This run uses the IHP SG13G2 PDK with a modified .lib file. The gates' delay, capacitance and power values were changed, so the results differ from those of the original IHP SG13G2. The other PDK files (.lef, .gds, wire RC) are unchanged.

`src/rtl/sic_mem_arb_pkg.sv`:
```
// Shared types, widths and the age helper for the SIC data-memory arbiter.
// Contents: default sizing localparams, sic_idx_t, age_of().
package sic_mem_arb_pkg;

   localparam int unsigned NUM_SIC_DEF  = 4;
   localparam int unsigned ID_WIDTH_DEF = 6;
   localparam int unsigned ID_W_MAX     = 16;
   localparam int unsigned ADDR_W       = 30;
   localparam int unsigned DATA_W       = 32;

   typedef logic [$clog2(NUM_SIC_DEF)-1:0] sic_idx_t;

   // Distance of id from the issue head, modulo 2**width; smaller is older.
   function automatic logic [ID_W_MAX-1:0] age_of(input logic [ID_W_MAX-1:0] id,
                                                  input logic [ID_W_MAX-1:0] head,
                                                  input int unsigned         width);
      logic [ID_W_MAX-1:0] mask;
      mask = ID_W_MAX'((32'd1 << width) - 32'd1);
      return (id - head) & mask;
   endfunction

endpackage

```
`src/rtl/sic_mem_age_select.sv`:
```
// Combinational min-age select over the eligible SICs.
// Ports: elig_i (eligible vector), age_i (packed ages, SIC0 in LSBs),
//        vld_c_o (any eligible), idx_c_o (oldest eligible; ties -> lowest index).
module sic_mem_age_select #(
   parameter int unsigned NUM_SIC  = 4,
   parameter int unsigned ID_WIDTH = 6,
   localparam int unsigned IDX_W   = $clog2(NUM_SIC)
) (
   input  logic [NUM_SIC-1:0]          elig_i,
   input  logic [NUM_SIC*ID_WIDTH-1:0] age_i,
   output logic                        vld_c_o,
   output logic [IDX_W-1:0]            idx_c_o
);

   logic                found;
   logic [IDX_W-1:0]    idx;
   logic [ID_WIDTH-1:0] best;

   // Strict less-than keeps the lower index on equal ages.
   always_comb begin
      found = 1'b0;
      idx   = '0;
      best  = '0;
      for (int unsigned i = 0; i < NUM_SIC; i++) begin
         if (elig_i[i] && (!found || (age_i[i*ID_WIDTH +: ID_WIDTH] < best))) begin
            found = 1'b1;
            idx   = IDX_W'(i);
            best  = age_i[i*ID_WIDTH +: ID_WIDTH];
         end
      end
      vld_c_o = found;
      idx_c_o = idx;
   end

endmodule

```
`src/rtl/sic_mem_arbiter.sv`:
```
// Data-memory lock arbiter: grants the oldest requesting SIC (relative to the
// issue head) for one cycle and muxes its addr/wdata/wen onto the single-port
// data memory. Read data is broadcast to all SICs.
// Ports: clk, rst (sync, active high), head_issue_id, req, req_issue_id,
//        release_lock, sic_addr, sic_wdata, sic_wen -> mem_grant (registered
//        one-hot), mem_rdata, dmem_addr, dmem_wdata, dmem_wen; dmem_rdata in.
// Optional: define SIC_MEM_ARB_STATS_EN to add stat_grants / stat_conflicts.
module sic_mem_arbiter
   import sic_mem_arb_pkg::*;
#(
   parameter int unsigned NUM_SIC  = NUM_SIC_DEF,
   parameter int unsigned ID_WIDTH = ID_WIDTH_DEF
) (
   input  logic                        clk,
   input  logic                        rst,
   input  logic [ID_WIDTH-1:0]         head_issue_id,
   input  logic [NUM_SIC-1:0]          req,
   input  logic [NUM_SIC*ID_WIDTH-1:0] req_issue_id,
   input  logic [NUM_SIC-1:0]          release_lock,
   input  logic [NUM_SIC*ADDR_W-1:0]   sic_addr,
   input  logic [NUM_SIC*DATA_W-1:0]   sic_wdata,
   input  logic [NUM_SIC-1:0]          sic_wen,
   output logic [NUM_SIC-1:0]          mem_grant,
   output logic [DATA_W-1:0]           mem_rdata,
   output logic [ADDR_W-1:0]           dmem_addr,
   output logic [DATA_W-1:0]           dmem_wdata,
   output logic                        dmem_wen,
   input  logic [DATA_W-1:0]           dmem_rdata
`ifdef SIC_MEM_ARB_STATS_EN
   ,
   output logic [31:0]                 stat_grants,
   output logic [31:0]                 stat_conflicts
`endif
);

   localparam int unsigned IDX_W = $clog2(NUM_SIC);

   logic [IDX_W-1:0]            gnt_idx_q, gnt_idx_d;
   logic                        gnt_vld_q, gnt_vld_d;
   logic [NUM_SIC-1:0]          mem_grant_q, mem_grant_d;
   logic [NUM_SIC-1:0]          elig;
   logic [NUM_SIC*ID_WIDTH-1:0] age_vec;
   logic                        sel_vld;
   logic [IDX_W-1:0]            sel_idx;
   logic                        wen_sel;

   // Per-SIC age relative to the issue head.
   always_comb begin
      age_vec = '0;
      for (int unsigned i = 0; i < NUM_SIC; i++) begin
         age_vec[i*ID_WIDTH +: ID_WIDTH] =
            ID_WIDTH'(age_of(ID_W_MAX'(req_issue_id[i*ID_WIDTH +: ID_WIDTH]),
                             ID_W_MAX'(head_issue_id), ID_WIDTH));
      end
   end

   // The SIC in its grant cycle still shows req; mask it so it is not regranted.
   assign elig = req & ~mem_grant_q;

   sic_mem_age_select #(
      .NUM_SIC  (NUM_SIC),
      .ID_WIDTH (ID_WIDTH)
   ) u_age_select (
      .elig_i  (elig),
      .age_i   (age_vec),
      .vld_c_o (sel_vld),
      .idx_c_o (sel_idx)
   );

   // Next grant decision.
   always_comb begin
      gnt_vld_d   = sel_vld;
      gnt_idx_d   = sel_idx;
      mem_grant_d = '0;
      if (sel_vld) begin
         mem_grant_d = NUM_SIC'(1) << sel_idx;
      end
   end

   // Grant registers; a grant lives for exactly one cycle.
   always_ff @(posedge clk) begin
      if (rst) begin
         gnt_idx_q   <= '0;
         gnt_vld_q   <= 1'b0;
         mem_grant_q <= '0;
      end else begin
         gnt_idx_q   <= gnt_idx_d;
         gnt_vld_q   <= gnt_vld_d;
         mem_grant_q <= mem_grant_d;
      end
   end

   // Memory-side mux driven by the registered grant index.
   always_comb begin
      dmem_addr  = '0;
      dmem_wdata = '0;
      wen_sel    = 1'b0;
      for (int unsigned i = 0; i < NUM_SIC; i++) begin
         if (gnt_idx_q == IDX_W'(i)) begin
            dmem_addr  = sic_addr[i*ADDR_W +: ADDR_W];
            dmem_wdata = sic_wdata[i*DATA_W +: DATA_W];
            wen_sel    = sic_wen[i];
         end
      end
      dmem_wen = gnt_vld_q & wen_sel;
   end

   assign mem_grant = mem_grant_q;
   assign mem_rdata = dmem_rdata;

`ifdef SIC_MEM_ARB_STATS_EN
   logic [31:0] stat_grants_q, stat_conflicts_q;
   logic        multi_elig;

   // Two or more bits set in the eligible vector.
   assign multi_elig = |(elig & (elig - NUM_SIC'(1)));

   // Saturating grant / conflict counters.
   always_ff @(posedge clk) begin
      if (rst) begin
         stat_grants_q    <= '0;
         stat_conflicts_q <= '0;
      end else begin
         if (gnt_vld_q && (stat_grants_q != 32'hFFFF_FFFF)) begin
            stat_grants_q <= stat_grants_q + 32'd1;
         end
         if (multi_elig && (stat_conflicts_q != 32'hFFFF_FFFF)) begin
            stat_conflicts_q <= stat_conflicts_q + 32'd1;
         end
      end
   end

   assign stat_grants    = stat_grants_q;
   assign stat_conflicts = stat_conflicts_q;
`endif

`ifndef SYNTHESIS
   // Releasing a lock that is not currently granted is a SIC protocol error.
   always_ff @(posedge clk) begin
      if (!rst) begin
         assert ((release_lock & ~mem_grant_q) == '0)
            else $error("sic_mem_arbiter: release_lock %b without grant %b",
                        release_lock, mem_grant_q);
      end
   end
`endif

endmodule

```
`config.mk`:
```
export PLATFORM = ihp-sg13g2
export DESIGN_NAME = sic_mem_arbiter
export DESIGN_NICKNAME = d
export VERILOG_FILES = /design/src/rtl/sic_mem_arb_pkg.sv /design/src/rtl/sic_mem_age_select.sv /design/src/rtl/sic_mem_arbiter.sv
export SDC_FILE = /design/constraint.sdc
export NUM_CORES = 1
export LEC_CHECK = 0
export ABC_CLOCK_PERIOD_IN_PS = 6400
export BUFFER_PORTS_ARGS = -buffer_cell sg13g2_buf_2
export CAP_MARGIN = 10
export CORE_MARGIN = 25
export CORE_UTILIZATION = 42
export CTS_CLUSTER_SIZE = 6
export DETAILED_ROUTE_END_ITERATION = 8
export LIB_FILES = /design/modified/sg13g2_stdcell_typ_1p20V_25C.lib
export PLACE_DENSITY = 0.9
export SLEW_MARGIN = 20
export SYNTH_ARGS = -nofsm -noshare
export SYNTH_HDL_FRONTEND = slang
export SYNTH_HIERARCHICAL = 1
export SYNTH_SLANG_ARGS = --single-unit
```
`constraint.sdc`:
```
create_clock -name clk -period 6.4 [get_ports clk]
set_input_delay 1.92 -clock clk [delete_from_list [all_inputs] [get_ports clk]]
set_output_delay 1.92 -clock clk [all_outputs]
set_load 0.02 [all_outputs]
```
`ihp-sg13g2_excerpts/config.mk`:
```
# Excerpt of ihp-sg13g2/config.mk
# The design's config.mk overrides what is set with ?=.
export DONT_USE_CELLS += \
sg13g2_lgcp_1 \
sg13g2_sighold \
sg13g2_slgcp_1 \
sg13g2_dfrbp_2
export MIN_ROUTING_LAYER    ?= Metal2
export MAX_ROUTING_LAYER    ?= Metal5
```
`ihp-sg13g2_excerpts/tech.lef`:
```
# Excerpt of ihp-sg13g2/lef/sg13g2_tech.lef
LAYER Metal1
  TYPE ROUTING ;
  DIRECTION HORIZONTAL ;
  PITCH 0.42 ;
  WIDTH 0.16 ;
END Metal1
LAYER Metal2
  TYPE ROUTING ;
  DIRECTION VERTICAL ;
  PITCH 0.48 ;
  WIDTH 0.20 ;
END Metal2
LAYER Metal3
  TYPE ROUTING ;
  DIRECTION HORIZONTAL ;
  PITCH 0.42 ;
  WIDTH 0.20 ;
END Metal3
LAYER Metal4
  TYPE ROUTING ;
  DIRECTION VERTICAL ;
  PITCH 0.48 ;
  WIDTH 0.20 ;
END Metal4
LAYER Metal5
  TYPE ROUTING ;
  DIRECTION HORIZONTAL ;
  PITCH 0.42 ;
  WIDTH 0.20 ;
END Metal5
# Excerpt of ihp-sg13g2/lef/sg13g2_stdcell.lef
SITE CoreSite
  CLASS CORE ;
  SIZE 0.48 BY 3.78 ;
END CoreSite
```
`ihp-sg13g2_excerpts/setRC.tcl`:
```
# Excerpt of ihp-sg13g2/setRC.tcl
# kohm/um and pF/um, for estimates until the routed wires are extracted.
set_layer_rc -layer Metal2 -resistance 2.53519E-03 -capacitance 1.69121E-04
set_layer_rc -layer Metal3 -resistance 1.54329E-03 -capacitance 1.82832E-04
set_layer_rc -layer Metal4 -resistance 6.31424E-04 -capacitance 1.66454E-04
set_layer_rc -layer Metal5 -resistance 6.84051E-04 -capacitance 8.57431E-05
set_wire_rc -signal -resistance 2.07259E-03 -capacitance 1.73072E-04
set_wire_rc -clock -resistance 2.48603E-03 -capacitance 1.44812E-04
```
`ihp-sg13g2_excerpts/modified/cells.lib`:
```
/* Modified .lib (not the original IHP SG13G2 values) */
/* An excerpt, not the whole library; the values are the modified ones that the flow read. It holds,
   for a selection of cell families, the type with the most instances after synthesis (run 1). It
   also covers part of the worst setup path after layout (run 1). Delay tables are given for some
   arcs of that path, cut to the rows and columns near its slews and loads. The other tables are
   samples, cut to their first index points. Everything else is left out. */
/* /design/modified/sg13g2_stdcell_typ_1p20V_25C.lib (modified) */
library (sg13g2_stdcell_typ_1p20V_25C) {
  delay_model : table_lookup;
  capacitive_load_unit (1,pf);
  leakage_power_unit : "1pW";
  time_unit : "1ns";
  voltage_unit : "1V";
  input_threshold_pct_fall : 50;
  input_threshold_pct_rise : 50;
  nom_voltage : 1.2;
  output_threshold_pct_fall : 50;
  output_threshold_pct_rise : 50;
  slew_lower_threshold_pct_fall : 20;
  slew_lower_threshold_pct_rise : 20;
  slew_upper_threshold_pct_fall : 80;
  slew_upper_threshold_pct_rise : 80;
  power_lut_template (POWER_7x7ds1) {
    variable_1 : input_transition_time;
    variable_2 : total_output_net_capacitance;
  }
  lu_table_template (TIMING_DELAY_7x7ds1) {
    variable_1 : input_net_transition;
    variable_2 : total_output_net_capacitance;
  }
  power_lut_template (passive_POWER_7x1ds1) {
    variable_1 : input_transition_time;
  }
  cell (sg13g2_a221oi_1) {
    area : 14.5152;
    cell_leakage_power : 285.719;
    pin (Y) {
      direction : "output";
      function : "!((A1*A2)+(B1*B2)+C1)";
      timing () {
        related_pin : "A1";
        timing_sense : negative_unate;
        timing_type : combinational;
        cell_rise (TIMING_DELAY_7x7ds1) {
          index_1 ("0.0186, 0.0966, 0.174");
          index_2 ("0.001, 0.0234, 0.039");
          values ( \
            "0.0736851, 0.212071, 0.306995", \
            "0.0932445, 0.233082, 0.328242", \
            "0.10682, 0.24892, 0.344282" \
          );
        }
      }
    }
    pin (A1) {
      direction : "input";
      capacitance : 0.00278856;
    }
    pin (A2) {
      direction : "input";
      capacitance : 0.00282232;
    }
    pin (B1) {
      direction : "input";
      capacitance : 0.00274906;
    }
    pin (B2) {
      direction : "input";
      capacitance : 0.00283935;
    }
    pin (C1) {
      direction : "input";
      capacitance : 0.00268455;
    }
  }
  cell (sg13g2_and2_1) {
    area : 9.072;
    cell_leakage_power : 310.999;
    pin (X) {
      direction : "output";
      function : "(A*B)";
      timing () {
        related_pin : "B";
        timing_sense : positive_unate;
        timing_type : combinational;
        cell_fall (TIMING_DELAY_7x7ds1) {
          index_1 ("0.0186, 0.0966");
          index_2 ("0.001, 0.0234");
          values ( \
            "0.0442403, 0.0849348", \
            "0.0701034, 0.111612" \
          );
        }
      }
    }
    pin (A) {
      direction : "input";
      capacitance : 0.00200862;
    }
    pin (B) {
      direction : "input";
      capacitance : 0.00200353;
    }
  }
  cell (sg13g2_buf_1) {
    area : 7.2576;
    cell_leakage_power : 152.237;
    pin (X) {
      direction : "output";
      function : "A";
    }
    pin (A) {
      direction : "input";
      capacitance : 0.00203705;
    }
  }
  cell (sg13g2_buf_2) {
    area : 9.072;
    pin (X) {
      direction : "output";
      function : "A";
      timing () {
        related_pin : "A";
        timing_sense : positive_unate;
        timing_type : combinational;
        cell_fall (TIMING_DELAY_7x7ds1) {
          index_1 ("0.0186, 0.0966");
          index_2 ("0.001, 0.0468, 0.078");
          values ( \
            "0.0488382, 0.0980544, 0.126165", \
            "0.077863, 0.128119, 0.156298" \
          );
        }
      }
    }
    pin (A) {
      direction : "input";
      capacitance : 0.00235733;
    }
  }
  cell (sg13g2_dfrbpq_1) {
    area : 48.9888;
    cell_leakage_power : 837.246;
    pin (Q) {
      direction : "output";
      function : "IQ";
      timing () {
        related_pin : "CLK";
        timing_sense : non_unate;
        timing_type : rising_edge;
        cell_rise (TIMING_DELAY_7x7ds1) {
          index_1 ("0.0186, 0.0966, 0.174");
          index_2 ("0.001, 0.0234");
          values ( \
            "0.134428, 0.190538", \
            "0.166739, 0.223344", \
            "0.188815, 0.245315" \
          );
        }
      }
    }
    pin (CLK) {
      direction : "input";
      capacitance : 0.0026035;
      internal_power () {
        rise_power (passive_POWER_7x1ds1) {
          index_1 ("0.0186, 0.0966, 0.174");
          values ( \
            "0.0079537, 0.00767556, 0.00769457" \
          );
        }
      }
    }
    pin (D) {
      direction : "input";
      capacitance : 0.00133444;
    }
    pin (RESET_B) {
      direction : "input";
      capacitance : 0.00478146;
    }
    ff (IQ,IQN) {
      clear : "RESET_B'";
      clocked_on : "CLK";
      next_state : "D";
    }
  }
  cell (sg13g2_inv_1) {
    area : 5.4432;
    cell_leakage_power : 94.5048;
    pin (Y) {
      direction : "output";
      function : "!(A)";
      timing () {
        related_pin : "A";
        timing_sense : negative_unate;
        timing_type : combinational;
        cell_rise (TIMING_DELAY_7x7ds1) {
          index_1 ("0.0186, 0.0966");
          index_2 ("0.001, 0.0234, 0.039");
          values ( \
            "0.0166574, 0.0687665, 0.103791", \
            "0.0322651, 0.103177, 0.139597" \
          );
        }
      }
    }
    pin (A) {
      direction : "input";
      capacitance : 0.00220794;
    }
  }
  cell (sg13g2_mux4_1) {
    area : 38.1024;
    cell_leakage_power : 525.422;
    pin (X) {
      direction : "output";
      function : "(A0*(!S0*!S1))+(A1*(S0*!S1))+(A2*(!S0*S1))+(A3*(S0*S1))";
      timing () {
        related_pin : "A3";
        timing_sense : positive_unate;
        timing_type : combinational;
        cell_fall (TIMING_DELAY_7x7ds1) {
          index_1 ("0.0186, 0.0966");
          index_2 ("0.001, 0.0234, 0.039");
          values ( \
            "0.14075, 0.207125, 0.239958", \
            "0.165827, 0.232086, 0.265131" \
          );
        }
      }
      internal_power () {
        related_pin : "S1";
        rise_power (POWER_7x7ds1) {
          index_1 ("0.0186, 0.0966");
          index_2 ("0.001, 0.0234, 0.039");
          values ( \
            "0.00542862, 0.00564704, 0.0056804", \
            "0.00564281, 0.00590736, 0.00592473" \
          );
        }
      }
    }
    pin (A0) {
      direction : "input";
      capacitance : 0.00294934;
    }
    pin (A1) {
      direction : "input";
      capacitance : 0.00292532;
    }
    pin (A2) {
      direction : "input";
      capacitance : 0.00294791;
    }
    pin (A3) {
      direction : "input";
      capacitance : 0.00301338;
    }
    pin (S0) {
      direction : "input";
      capacitance : 0.00874371;
    }
    pin (S1) {
      direction : "input";
      capacitance : 0.00531913;
    }
  }
  cell (sg13g2_nand2_1) {
    area : 7.2576;
    cell_leakage_power : 125.931;
    pin (Y) {
      direction : "output";
      function : "!(A*B)";
      timing () {
        related_pin : "A";
        timing_sense : negative_unate;
        timing_type : combinational;
        cell_rise (TIMING_DELAY_7x7ds1) {
          index_1 ("0.0186, 0.0966, 0.174");
          index_2 ("0.001, 0.0234, 0.039");
          values ( \
            "0.01772, 0.067751, 0.101475", \
            "0.0340904, 0.10102, 0.135947", \
            "0.0422599, 0.12738, 0.166479" \
          );
        }
      }
    }
    pin (A) {
      direction : "input";
      capacitance : 0.00317452;
    }
    pin (B) {
      direction : "input";
      capacitance : 0.00327593;
    }
  }
  cell (sg13g2_nor2_1) {
    area : 7.2576;
    cell_leakage_power : 112.776;
    pin (Y) {
      direction : "output";
      function : "!(A+B)";
      timing () {
        related_pin : "A";
        timing_sense : negative_unate;
        timing_type : combinational;
        cell_rise (TIMING_DELAY_7x7ds1) {
          index_1 ("0.0186, 0.0966, 0.174");
          index_2 ("0.001, 0.0234");
          values ( \
            "0.0285246, 0.117584", \
            "0.0446152, 0.138747", \
            "0.0533582, 0.157213" \
          );
        }
      }
    }
    pin (A) {
      direction : "input";
      capacitance : 0.00340556;
    }
    pin (B) {
      direction : "input";
      capacitance : 0.00326935;
    }
  }
  cell (sg13g2_o21ai_1) {
    area : 9.072;
    cell_leakage_power : 244.415;
    pin (Y) {
      direction : "output";
      function : "!((A1+A2)*B1)";
      timing () {
        related_pin : "A1";
        timing_sense : negative_unate;
        timing_type : combinational;
        cell_rise (TIMING_DELAY_7x7ds1) {
          index_1 ("0.0186, 0.0966, 0.174");
          index_2 ("0.001, 0.0234, 0.039");
          values ( \
            "0.051468, 0.172193, 0.254858", \
            "0.0734182, 0.197145, 0.280027", \
            "0.0876907, 0.218499, 0.301685" \
          );
        }
      }
    }
    pin (A1) {
      direction : "input";
      capacitance : 0.00360756;
    }
    pin (A2) {
      direction : "input";
      capacitance : 0.00357444;
    }
    pin (B1) {
      direction : "input";
      capacitance : 0.0034343;
    }
  }
  cell (sg13g2_or2_1) {
    area : 9.072;
    cell_leakage_power : 214.854;
    pin (X) {
      direction : "output";
      function : "(A+B)";
      timing () {
        related_pin : "A";
        timing_sense : positive_unate;
        timing_type : combinational;
        cell_rise (TIMING_DELAY_7x7ds1) {
          index_1 ("0.0186, 0.0966");
          index_2 ("0.001, 0.0234");
          values ( \
            "0.0332564, 0.0721812", \
            "0.0551829, 0.0944165" \
          );
        }
      }
    }
    pin (A) {
      direction : "input";
      capacitance : 0.00182687;
    }
    pin (B) {
      direction : "input";
      capacitance : 0.00169987;
    }
  }
  cell (sg13g2_tiehi) {
    area : 7.2576;
    cell_leakage_power : 71.4213;
    pin (L_HI) {
      direction : "output";
      function : "1";
    }
  }
  cell (sg13g2_xnor2_1) {
    area : 14.5152;
    cell_leakage_power : 372.005;
    pin (Y) {
      direction : "output";
      function : "!(A^B)";
      timing () {
        related_pin : "A";
        timing_sense : non_unate;
        timing_type : combinational;
        cell_rise (TIMING_DELAY_7x7ds1) {
          index_1 ("0.0186, 0.0966, 0.174");
          index_2 ("0.001, 0.0234");
          values ( \
            "0.0440608, 0.150996", \
            "0.0663696, 0.177052", \
            "0.0802282, 0.199557" \
          );
        }
      }
      internal_power () {
        related_pin : "B";
        rise_power (POWER_7x7ds1) {
          index_1 ("0.0186, 0.0966, 0.174");
          index_2 ("0.001, 0.0234");
          values ( \
            "0.00763647, 0.00760474", \
            "0.00731277, 0.00746412", \
            "0.00731813, 0.0074775" \
          );
        }
      }
    }
    pin (A) {
      direction : "input";
      capacitance : 0.00444121;
    }
    pin (B) {
      direction : "input";
      capacitance : 0.00401976;
    }
  }
}
```
The following results are with the modified .lib, not the original.
; ---- The excerpt's cells in the synthesized netlist (run 1)
[synth_cell_usage]
columns = lib_cell, count, total_area_um2
row1 = mux4_1, 63, 2400.5
row2 = buf_1, 37, 268.5
row3 = xnor2_1, 31, 450.0
row4 = nand2_1, 26, 188.7
row5 = inv_1, 25, 136.1
row6 = nor2_1, 24, 174.2
row7 = o21ai_1, 19, 172.4
row8 = buf_2, 14, 127.0
row9 = a221oi_1, 12, 174.2
row10 = dfrbpq_1, 7, 342.9
row11 = and2_1, 6, 54.4
row12 = or2_1, 4, 36.3
row13 = tiehi, 1, 7.3
row14 = other types (22), 138, 1531.2
row15 = all cells, 407, 6063.5

; ---- Worst setup path after layout (run 1), arc by arc
; Loads are pin plus wire capacitance. Wire resistance can move a delay away from a plain table lookup.
[layout_launch]
kind = input to output
input_arrival_ns = 1.9200
[layout_arcs]
columns = lib_cell, pins, edges, wire_delay_in_ns, input_transition_ns, load_cap_pF, arc_delay_ns
row1 = buf_2, A to X, fall to fall, 0.0001, 0.0002, 0.0064, 0.0477
row2 = mux4_1, A3 to X, fall to fall, 0.0001, 0.0179, 0.0048, 0.1518
row3 = and2_1, B to X, fall to fall, 0.0000, 0.0380, 0.0044, 0.0569
row4 = buf_2, A to X, fall to fall, 0.0000, 0.0180, 0.0264, 0.0756
[layout_path_end]
arrival_ns = 2.2529
required_time_ns = 4.4800
setup_slack_ns = 2.2271

The following results are with the modified .lib, not the original.
==> impl_metrics.csv, run 1 <==
group,metric,value,unit
cts,cts_root_buf,"sg13g2_buf_4",
grt,antenna_violations_before_repair,0,
timing,report.final.hold_viol_count,0,
timing,skew,0.000757,ns
final_layout,area_of_the_multi_input_gates,0.00510,sq mm
timing,timing_max_transition_violations_final,0,
final_layout,insertedDiodeCount,0,
timing,fin_crit,4.17,ns
route,drt_wl_total,32100,um
floorplan,start_util,0.433,
placed_design,port-buffer-count,354,
cts,cts-buffers-inserted,3,
grt,wire_length_of_the_first_global_routing_pass,41900,um
timing,rsz0062_at_grt,"false",
synthesis,most_common_flop_cell_mapped_by_yosys,"sg13g2_dfrbpq_1",
cts,clk_pin_slew,0.03,ns
synthesis,synth_seq_area_share,0.0566,
critical_path,r2r-start,"mem_grant[0]",
floorplan,area_of_the_placeable_core,0.0140,sq mm
final_layout,final_util,0.649,
power,peakVddDrop,1400,uV
timing,sum_neg_setup_slack,0,ns
synthesis,total_number_of_yosys_warnings,4,
job,drv_cap,0,
critical_path,r2r_setup_slack,4.70,ns
timing,finalCritPeriodShare,0.652,
grt,grt_max_degree,9,
final_layout,fillCellCount,686,
cts,postCtsHoldBufs,0,
power,total_leakage_power,498,nW
cts,cts_tree,"built",
cts,clock_tree.htree_level_count,1,
critical_path,timing.setup.critical_path_class,"in2out",
cts,clkLatencyLatePin,0.12,ns
critical_path,reg2reg_depth,15,
cts,cts_buffer_depth,2,
hold_path,min_delay_worst_endpoint,"mem_grant[0]",
placed_design,detailed_place_hpwl,30300,um
cts,numClockSinks,7,
route,ant_nets,0,
floorplan,core.rowCount,31,
final_layout,sequential_cell_area,343,sq um
timing,drv_fanout,0,
floorplan,dieArea,0.0290,sq mm
synthesis,yosysTopAreaCell,"sg13g2_mux4_1",
synthesis,avgSynthCellArea,14.9,sq um
critical_path,timing.rr.end,"mem_grant[3]",
placed_design,place.gp.congestion,0.822,
power,powerDensity,107,mW/mm^2
synthesis,synth-seq-cells,7,
grt,grt_pass1_vias,4533,
route,post_drt_via_cell_ratio,6.51,
floorplan,ios,423,
floorplan,dieHeight,170,um
grt,grt_remaining_overflow,0,
hold_path,hold_path.class,"reg2reg",
synthesis,syn-instance-count,407,
timing,setup_viol_count_final,0,
synthesis,distinct_cell_type_count_after_synthesis,35,
timing,timing_worst_slew_pin_value,0.321,ns
outcome,outcome,"completed",
synthesis,synth_largest_type_area_fraction,0.396,
floorplan,die_x,170,um
final_layout,nets,1067,
synthesis,syn-cell-area,0.00606,sq mm
critical_path,maximum_fanout_along_the_worst_path,1,
cts,post-cts-setup-buffer-count,0,
synthesis,netlist_top_cells_area,"sg13g2_mux4_1 (40%), sg13g2_xnor2_1 (7.4%), sg13g2_dfrbpq_1 (5.7%)",
route,initial_drt_pass_iterations,4,
route,drc,0,
hold_path,min_delay_path_depth,4,
floorplan,taps,0,
critical_path,critPathLaunchType,"primary input",
route,detailedRoute.firstIterationViolations,486,
route,via_count,4828,
final_layout,area_growth,49.8,%
final_layout,layout-drive-gt1-share,0.496,
cts,cts_resized,0,
route,route.detailed.wl_per_inst,43.3,um
critical_path,arrival,2.25,ns
hold_path,holdCritStartpoint,"mem_grant[3]",
timing,fmaxAchievable,240,MHz
critical_path,cp_data_required_time,4.48,ns
critical_path,worstSetupEndpointType,"output port",
timing,worst_rel_slew_slack,0.872,
grt,gr-usage-all-layers,0.138,
## how the worst max path moves through the flow
stage / from / to
floorplan: sic_wen[3] / dmem_wen
global route: head_issue_id[2] / mem_grant[1]
finish: sic_wen[3] / dmem_wen
detailed placement: sic_wen[3] / dmem_wen
global placement: sic_wen[3] / dmem_wen
CTS: sic_wen[3] / dmem_wen
## layout make-up
type,count,share of cell area
inverter,26,0.0158
tie,7,0.00559
clock buffer,4,0.00579
timing repair buffer,379,0.374
sequential,7,0.0378
multi-input combinational,319,0.562
## sequential cells by signal, indices dropped and copies added, names as in the netlist
register	cells
gnt_idx_q	2
gnt_vld_q	1
mem_grant	4
## metrics by stage
| stage | hold slack [ns] | worst slack, ns | std cells | area (sq um) | power, W |
|---|---|---|---|---|---|
| 2_1_floorplan | 0.367 | 2.34 | 413 | 6110 | 0.000675 |
| 3_3_place_gp | 0.338 | 2.24 | 738 | 9030 | 0.000909 |
| 3_5_place_dp | 0.343 | 2.23 | 738 | 9030 | 0.000938 |
| 4_1_cts | 0.355 | 2.22 | 742 | 9080 | 0.000964 |
| 5_1_grt | 0.387 | 2.20 | 742 | 9080 | 0.00102 |
| 6_report | 0.353 | 2.23 | 742 | 9080 | 0.000972 |
## cells in the mapped netlist, types with 7 or more instances
cell	number
sg13g2_inv_1	25
sg13g2_xor2_1	9
sg13g2_nand2b_1	20
sg13g2_mux4_1	63
sg13g2_nor2b_1	18
sg13g2_buf_1	37
sg13g2_nand2_1	26
sg13g2_a21oi_1	11
sg13g2_buf_2	14
sg13g2_o21ai_1	19
sg13g2_nor2_1	24
sg13g2_a221oi_1	12
sg13g2_xnor2_1	31
sg13g2_nor3_1	23
sg13g2_nand3_1	16
sg13g2_dfrbpq_1	7
sg13g2_mux2_1	9
## layer usage
metal,up-vias,GRT usage,routed length [um]
Metal1,2216,-,-
Metal2,2310,0.332,15200
Metal5,-,0.00590,425
Metal4,27,0.0194,2330
Metal3,275,0.210,14200
## logic make-up (layout without fill, tap and decap cells)
family | after synthesis | in the layout | share of synthesized area
simple gates | 156 | 156 | 0.231
buf+inv | 80 | 409 | 0.101
mux | 72 | 72 | 0.423
compound gates | 51 | 51 | 0.0915
xor+xnor | 40 | 40 | 0.0958
flops | 7 | 7 | 0.0566
other cells | 1 | 7 | 0.00120
## layout by cell type, fill, tap and decap left out, drive strengths merged
master / netlist / routed
or3: 2 / 2
nand3b: 1 / 1
and2: 6 / 6
o21ai: 19 / 19
nor4: 3 / 3
nand3: 16 / 16
a21o: 2 / 2
nor2: 24 / 24
buf: 54 / 383
nand2b: 24 / 24
mux4: 63 / 63
a21oi: 13 / 13
dfrbpq: 7 / 7
a22oi: 5 / 5
mux2: 9 / 9
nand2: 27 / 27
or2: 4 / 4
nor3: 24 / 24
nand4: 4 / 4
xor2: 9 / 9
xnor2: 31 / 31
inv: 26 / 26
a221oi: 12 / 12
nor2b: 18 / 18
tiehi: 1 / 7
and3: 3 / 3
## where the power goes
part           internal, W  switching (W)   total, W
Sequential       0.0000575     0.00000957  0.0000671
Clock            0.0000138     0.00000902  0.0000232
Combinational     0.000389       0.000492   0.000882
## critical path: stages
cell,delay (ns)
sg13g2_buf_2,0.05
sg13g2_mux4_1,0.15
sg13g2_and2_1,0.06
sg13g2_buf_2,0.08
No activity file was read; power rests on OpenSTA's default activity.
==> inputs of run 2 (changes only) <==
--- a/config.mk
+++ b/config.mk
@@ -5,15 +5,15 @@
 export SDC_FILE = /design/constraint.sdc
 export NUM_CORES = 1
 export LEC_CHECK = 0
-export ABC_CLOCK_PERIOD_IN_PS = 6400
+export ABC_CLOCK_PERIOD_IN_PS = 3700
 export BUFFER_PORTS_ARGS = -buffer_cell sg13g2_buf_2
 export CAP_MARGIN = 10
 export CORE_MARGIN = 25
-export CORE_UTILIZATION = 42
+export CORE_UTILIZATION = 35
 export CTS_CLUSTER_SIZE = 6
 export DETAILED_ROUTE_END_ITERATION = 8
 export LIB_FILES = /design/modified/sg13g2_stdcell_typ_1p20V_25C.lib
-export PLACE_DENSITY = 0.9
+export PLACE_DENSITY = 0.8
 export SLEW_MARGIN = 20
 export SYNTH_ARGS = -nofsm -noshare
 export SYNTH_HDL_FRONTEND = slang
==> constraint.sdc (replaced) <==
create_clock -name clk -period 3.7 [get_ports clk]
set_input_delay 1.11 -clock clk [delete_from_list [all_inputs] [get_ports clk]]
set_output_delay 1.11 -clock clk [all_outputs]
set_load 0.02 [all_outputs]
The following results are with the modified .lib, not the original.
==> run 2 against run 1 <==
Sequential power up 88%. Via count fell by 8.6%. Combinational power is 69% higher. Total power grew 70%. Clock skew down 0.00064 ns. Register-to-register slack got worse by 2.6 ns. Routed wire length shrank 4.1%. Highest routed layer unchanged. First-iteration DRC count down 28%. Cell count shrank 0.13%. Critical path type is now in2reg. Design area about the same. Global-route usage is 2.1 points lower.
==> impl_metrics.csv, run 2 (synthesized netlist as in run 1, its figures left out) <==
group,metric,value,unit
floorplan,taps,0,
grt,grt_max_degree,9,
final_layout,most-common-layout-cells,"sg13g2_buf_2 (355), sg13g2_mux4_1 (63), sg13g2_xnor2_1 (31), sg13g2_nand2_1 (26), sg13g2_inv_1 (25)",
route,routed.top_layer,"Metal5",
timing,finalCritPeriodShare,0.850,
route,metal2_layer_wirelength_in_the_final_routing,15500,um
grt,grt_remaining_overflow,0,
critical_path,r2r_setup_slack,2.08,ns
route,route.metal3.wl,14200,um
cts,post-cts-setup-buffer-count,0,
timing,rsz0062_at_grt,"false",
final_layout,layout-drive-gt1-share,0.497,
final_layout,insertedDiodeCount,0,
final_layout,final_util,0.539,
timing,setup_viol_count_final,0,
critical_path,timing.rr.end,"mem_grant[1]",
hold_path,holdCritStartpoint,"mem_grant[3]",
hold_path,hold_path.class,"reg2reg",
hold_path,min_delay_worst_endpoint,"mem_grant[1]",
cts,clkLatencyLatePin,0.12,ns
cts,clock_tree.htree_level_count,1,
grt,gr-usage-all-layers,0.117,
floorplan,area_of_the_placeable_core,0.0168,sq mm
timing,fin_crit,3.15,ns
placed_design,detailed_place_hpwl,29100,um
route,via_count,4413,
timing,fmaxAchievable,318,MHz
critical_path,worstSetupEndpointType,"flip-flop",
floorplan,die_x,182,um
floorplan,core.rowCount,34,
job,drv_cap,0,
timing,timing_max_transition_violations_final,0,
power,peakVddDrop,2200,uV
timing,timing_worst_slew_pin_value,0.348,ns
grt,wire_length_of_the_first_global_routing_pass,40400,um
critical_path,critPathLaunchType,"primary input",
route,routed-wl-metal4,1110,um
route,drc,0,
power,total_leakage_power,687,nW
grt,antenna_violations_before_repair,0,
critical_path,reg2reg_depth,14,
critical_path,timing.setup.critical_path_class,"in2reg",
route,route.detailed.wl_per_inst,41.6,um
route,post_drt_via_cell_ratio,5.96,
hold_path,min_delay_path_depth,4,
route,ant_nets,0,
timing,worst_rel_slew_slack,0.861,
critical_path,arrival,3.16,ns
final_layout,nets,1066,
power,overall_power,0.00165,W
floorplan,dieArea,0.0330,sq mm
critical_path,cp_data_required_time,3.72,ns
grt,grt_pass1_vias,4229,
outcome,outcome,"completed",
final_layout,final_common_cell,"sg13g2_buf_2",
cts,clk_pin_slew,0.02,ns
cts,cts_resized,0,
placed_design,place.gp.congestion,0.793,
route,detailedRoute.firstIterationViolations,349,
floorplan,start_util,0.360,
final_layout,max_reg_flops,4,
cts,numClockSinks,7,
cts,postCtsHoldBufs,0,
final_layout,design_area,0.00908,sq mm
placed_design,place_area,0.00902,sq mm
cts,cts_buffer_depth,2,
route,drt_wl_total,30800,um
timing,drv_fanout,0,
route,initial_drt_pass_iterations,4,
critical_path,maximum_fanout_along_the_worst_path,7,
timing,sum_neg_setup_slack,0,ns
power,powerDensity,182,mW/mm^2
critical_path,r2r-start,"mem_grant[0]",
timing,skew,0.000115,ns
cts,cts_root_buf,"sg13g2_buf_4",
floorplan,dieHeight,182,um
cts,cts_tree,"built",
floorplan,ios,423,
timing,report.final.hold_viol_count,0,
cts,cts-buffers-inserted,3,
final_layout,area_growth,49.7,%
placed_design,port-buffer-count,354,
[run 2: cell types whose count changed in the layout (fill, tap and decap cells not counted), sizes merged]
cell,delta
buf,-1
[run 2: where the power goes]
group | switching [W] | internal, W | total [W]
sequential | 0.0000267 | 0.0000995 | 0.000126
clock | 0.0000151 | 0.0000239 | 0.0000395
combinational | 0.000813 | 0.000672 | 0.00149
total | 0.000855 | 0.000796 | 0.00165
[run 2: per-stage QoR]
step	cells	hold WS, ns	setup slack [ns]
finish	741	0.388	0.554
global route	741	0.421	0.344
CTS	741	0.386	0.557
detailed placement	737	0.379	0.428
global placement	737	0.371	0.459
floorplan	413	0.367	0.901
[run 2: layout make-up]
cell class	count	area (sq um)
Inverter	26	143
Timing Repair Buffer	378	3390
Sequential cell	7	343
Fill cell	1022	7770
Clock buffer	4	52.6
Multi-Input combinational cell	319	5100
Tie cell	7	50.8
[run 2: critical path: stages]
cell	delay (ns)
sg13g2_buf_2	0.05
sg13g2_buf_1	0.12
sg13g2_inv_2	0.05
sg13g2_a221oi_1	0.22
sg13g2_nor3_1	0.07
sg13g2_nor3_1	0.08
sg13g2_xnor2_1	0.16
sg13g2_nand2b_1	0.13
sg13g2_a21oi_1	0.06
sg13g2_nor3_1	0.21
sg13g2_nor2_1	0.07
sg13g2_nand3b_1	0.11
sg13g2_a21o_1	0.10
sg13g2_nand2_2	0.07
sg13g2_mux2_1	0.15
sg13g2_a221oi_1	0.10
sg13g2_a21oi_1	0.05
sg13g2_o21ai_1	0.11
sg13g2_inv_1	0.07
sg13g2_nor3_1	0.07
[run 2: how the worst max path moves through the flow]
stage	from	end	slack, ns	cells past startpoint
after floorplan	head_issue_id[0]	mem_grant[1]	0.90	19
after global placement	head_issue_id[2]	mem_grant[1]	0.46	20
after detailed placement	head_issue_id[2]	mem_grant[1]	0.43	20
after CTS	head_issue_id[2]	mem_grant[1]	0.56	20
after global routing	head_issue_id[2]	mem_grant[1]	0.34	20
final	head_issue_id[2]	mem_grant[1]	0.55	20
[run 2: layer usage]
layer   vias up  GRT usage
Metal3      156      0.189
Metal5        -          0
Metal2     2036      0.287
Metal1     2217          -
Metal4        4    0.00444
==> inputs of run 3 (changes only) <==
--- a/config.mk
+++ b/config.mk
@@ -13,7 +13,7 @@
 export CTS_CLUSTER_SIZE = 6
 export DETAILED_ROUTE_END_ITERATION = 8
 export LIB_FILES = /design/modified/sg13g2_stdcell_typ_1p20V_25C.lib
-export PLACE_DENSITY = 0.8
+export PLACE_DENSITY = 0.86
 export SLEW_MARGIN = 20
 export SYNTH_ARGS = -nofsm -noshare
 export SYNTH_HDL_FRONTEND = slang
The following results are with the modified .lib, not the original.
==> run 3 against run 2 <==
First-iteration DRC count grew 25%. Combinational power is essentially flat. Via count grew 5.7%. Largest power group unchanged. Hold slack lost 0.031 ns. Critical path type unchanged. Die area is the same.
==> impl_metrics.csv, run 3 (synthesized netlist as in run 1, its figures left out) <==
group,metric,value,unit
critical_path,r2r_setup_slack,2.07,ns
final_layout,layout-drive-gt1-share,0.496,
critical_path,cpMaxStageDelayCell,"sg13g2_a221oi_1",
critical_path,cp_data_required_time,3.72,ns
final_layout,fillCellCount,988,
cts,clock_tree.htree_level_count,1,
critical_path,maximum_fanout_along_the_worst_path,8,
outcome,outcome,"completed",
final_layout,final_common_cell,"sg13g2_buf_2",
floorplan,core.rowCount,34,
critical_path,critPathLaunchType,"primary input",
timing,drv_fanout,0,
route,drt_wl_total,31300,um
power,total_leakage_power,694,nW
critical_path,timing.rr.end,"mem_grant[1]",
grt,grt_remaining_overflow,0,
final_layout,max_reg_flops,4,
critical_path,critPathBufInv,2,
timing,setup_viol_count_final,0,
cts,cts_root_buf,"sg13g2_buf_4",
critical_path,worstSetupEndpointType,"flip-flop",
hold_path,min_delay_worst_endpoint,"mem_grant[1]",
route,initial_drt_pass_iterations,5,
hold_path,hold_path.class,"reg2reg",
grt,wire_length_of_the_first_global_routing_pass,41600,um
cts,clk_pin_slew,0.03,ns
cts,numClockSinks,7,
route,post_drt_via_cell_ratio,6.29,
floorplan,taps,0,
job,drv_cap,0,
placed_design,numPlacedInstances,738,
route,drc,0,
placed_design,detailed_place_hpwl,29300,um
critical_path,reg2reg_depth,15,
route,ant_nets,0,
final_layout,nets,1067,
floorplan,start_util,0.360,
floorplan,area_of_the_placeable_core,0.0168,sq mm
timing,finalCritPeriodShare,0.856,
timing,rsz0062_at_grt,"false",
floorplan,ios,423,
hold_path,holdCritStartpoint,"mem_grant[3]",
critical_path,crit_path_frequent_cell,"sg13g2_nor3_1",
timing,report.final.hold_viol_count,0,
timing,fmaxAchievable,316,MHz
cts,cts_resized,0,
power,peakVddDrop,1660,uV
floorplan,dieArea,0.0330,sq mm
critical_path,timing.critical_path.slowest_cell_delay,0.26,ns
cts,clkLatencyLatePin,0.12,ns
timing,worst_rel_slew_slack,0.869,
timing,timing_worst_slew_pin_value,0.328,ns
critical_path,critical_path.top_delay_family,"simple AND/OR/NAND/NOR gates",
placed_design,place.gp.congestion,0.764,
grt,grt_pass1_vias,4413,
timing,fin_crit,3.17,ns
timing,timing_max_transition_violations_final,0,
cts,postCtsHoldBufs,0,
final_layout,final-instance-count-excl-fill,742,
final_layout,insertedDiodeCount,0,
critical_path,r2r-start,"mem_grant[0]",
final_layout,area_growth,49.8,%
critical_path,timing.setup.critical_path_class,"in2reg",
grt,antenna_violations_before_repair,0,
critical_path,arrival,3.18,ns
floorplan,die_x,182,um
hold_path,min_delay_path_depth,4,
grt,gr-usage-all-layers,0.119,
cts,cts_tree,"built",
route,via_count,4664,
grt,grt_max_degree,9,
power,powerDensity,183,mW/mm^2
placed_design,port-buffer-count,354,
cts,cts-buffers-inserted,3,
cts,cts_buffer_depth,2,
route,route.detailed.wl_per_inst,42.2,um
timing,sum_neg_setup_slack,0,ns
critical_path,cell_breakdown_of_the_critical_path,"buf_2 > nand2b_2 > a221oi_1 > nor3_1 > nor3_1 > xnor2_1 > nand2b_1 > a21oi_1 > nor3_1 > nor2_1 > nand3b_1 > a21o_1 > nand2_2 > mux2_1 > a221oi_1 > a21oi_1 > o21ai_1 > inv_1 > nor3_1",
timing,skew,0.000980,ns
route,detailedRoute.firstIterationViolations,436,
cts,post-cts-setup-buffer-count,0,
final_layout,most-common-layout-cells,"sg13g2_buf_2 (355), sg13g2_mux4_1 (63), sg13g2_xnor2_1 (31), sg13g2_nand2_1 (26)",
floorplan,dieHeight,182,um
run 3: cell count changes in the layout (fill, tap and decap cells not counted), sizes merged:
cell | previous run | this run
buf | 382 | 383
run 3: worst max path at each step:
stage,slack [ns],depth (start not counted),startpoint,endpoint
after floorplan,0.90,19,head_issue_id[0],mem_grant[1]
final,0.53,19,head_issue_id[0],mem_grant[1]
after CTS,0.56,20,head_issue_id[2],mem_grant[1]
after global routing,0.36,19,head_issue_id[0],mem_grant[1]
after detailed placement,0.44,20,head_issue_id[2],mem_grant[3]
after global placement,0.49,20,head_issue_id[2],mem_grant[2]
run 3: metal layers:
metal	GRT usage	routed length (um)
Metal5	0.00106	71
Metal4	0.00309	1730
Metal3	0.194	14700
Metal2	0.290	14800
run 3: area by class of cell:
| cell class | count | area [sq um] | area share |
|---|---|---|---|
| sequential | 7 | 343 | 0.0378 |
| tie | 7 | 50.8 | 0.00559 |
| inverter | 26 | 143 | 0.0158 |
| timing repair buffer | 379 | 3390 | 0.374 |
| clock buffer | 4 | 52.6 | 0.00579 |
| multi-input combinational | 319 | 5100 | 0.562 |
run 3: power breakdown:
part	total (W)	switching [W]	internal, W
combinational	0.00151	0.000833	0.000673
clock	0.0000415	0.0000171	0.0000240
sequential	0.000115	0.0000155	0.0000994
total	0.00166	0.000865	0.000797
run 3: metrics by stage:
stage	util	area [sq um]	hold WS (ns)	worst slack [ns]	total power, W
after floorplan	-	6110	0.367	0.901	0.00117
after global placement	0.536	9030	0.341	0.494	0.00157
after detailed placement	0.536	9030	0.358	0.436	0.00161
after CTS	0.539	9080	0.368	0.563	0.00165
after global routing	0.539	9080	0.393	0.365	0.00175
final	0.539	9080	0.356	0.533	0.00166
run 3: worst reg2reg max path, delay by kind of cell (launching register included):
kind            cells  stage delay, ns
compound gates      5            0.42
buf+inv             4            0.38
flops               1            0.15
mux                 1            0.14
simple gates        5            0.44
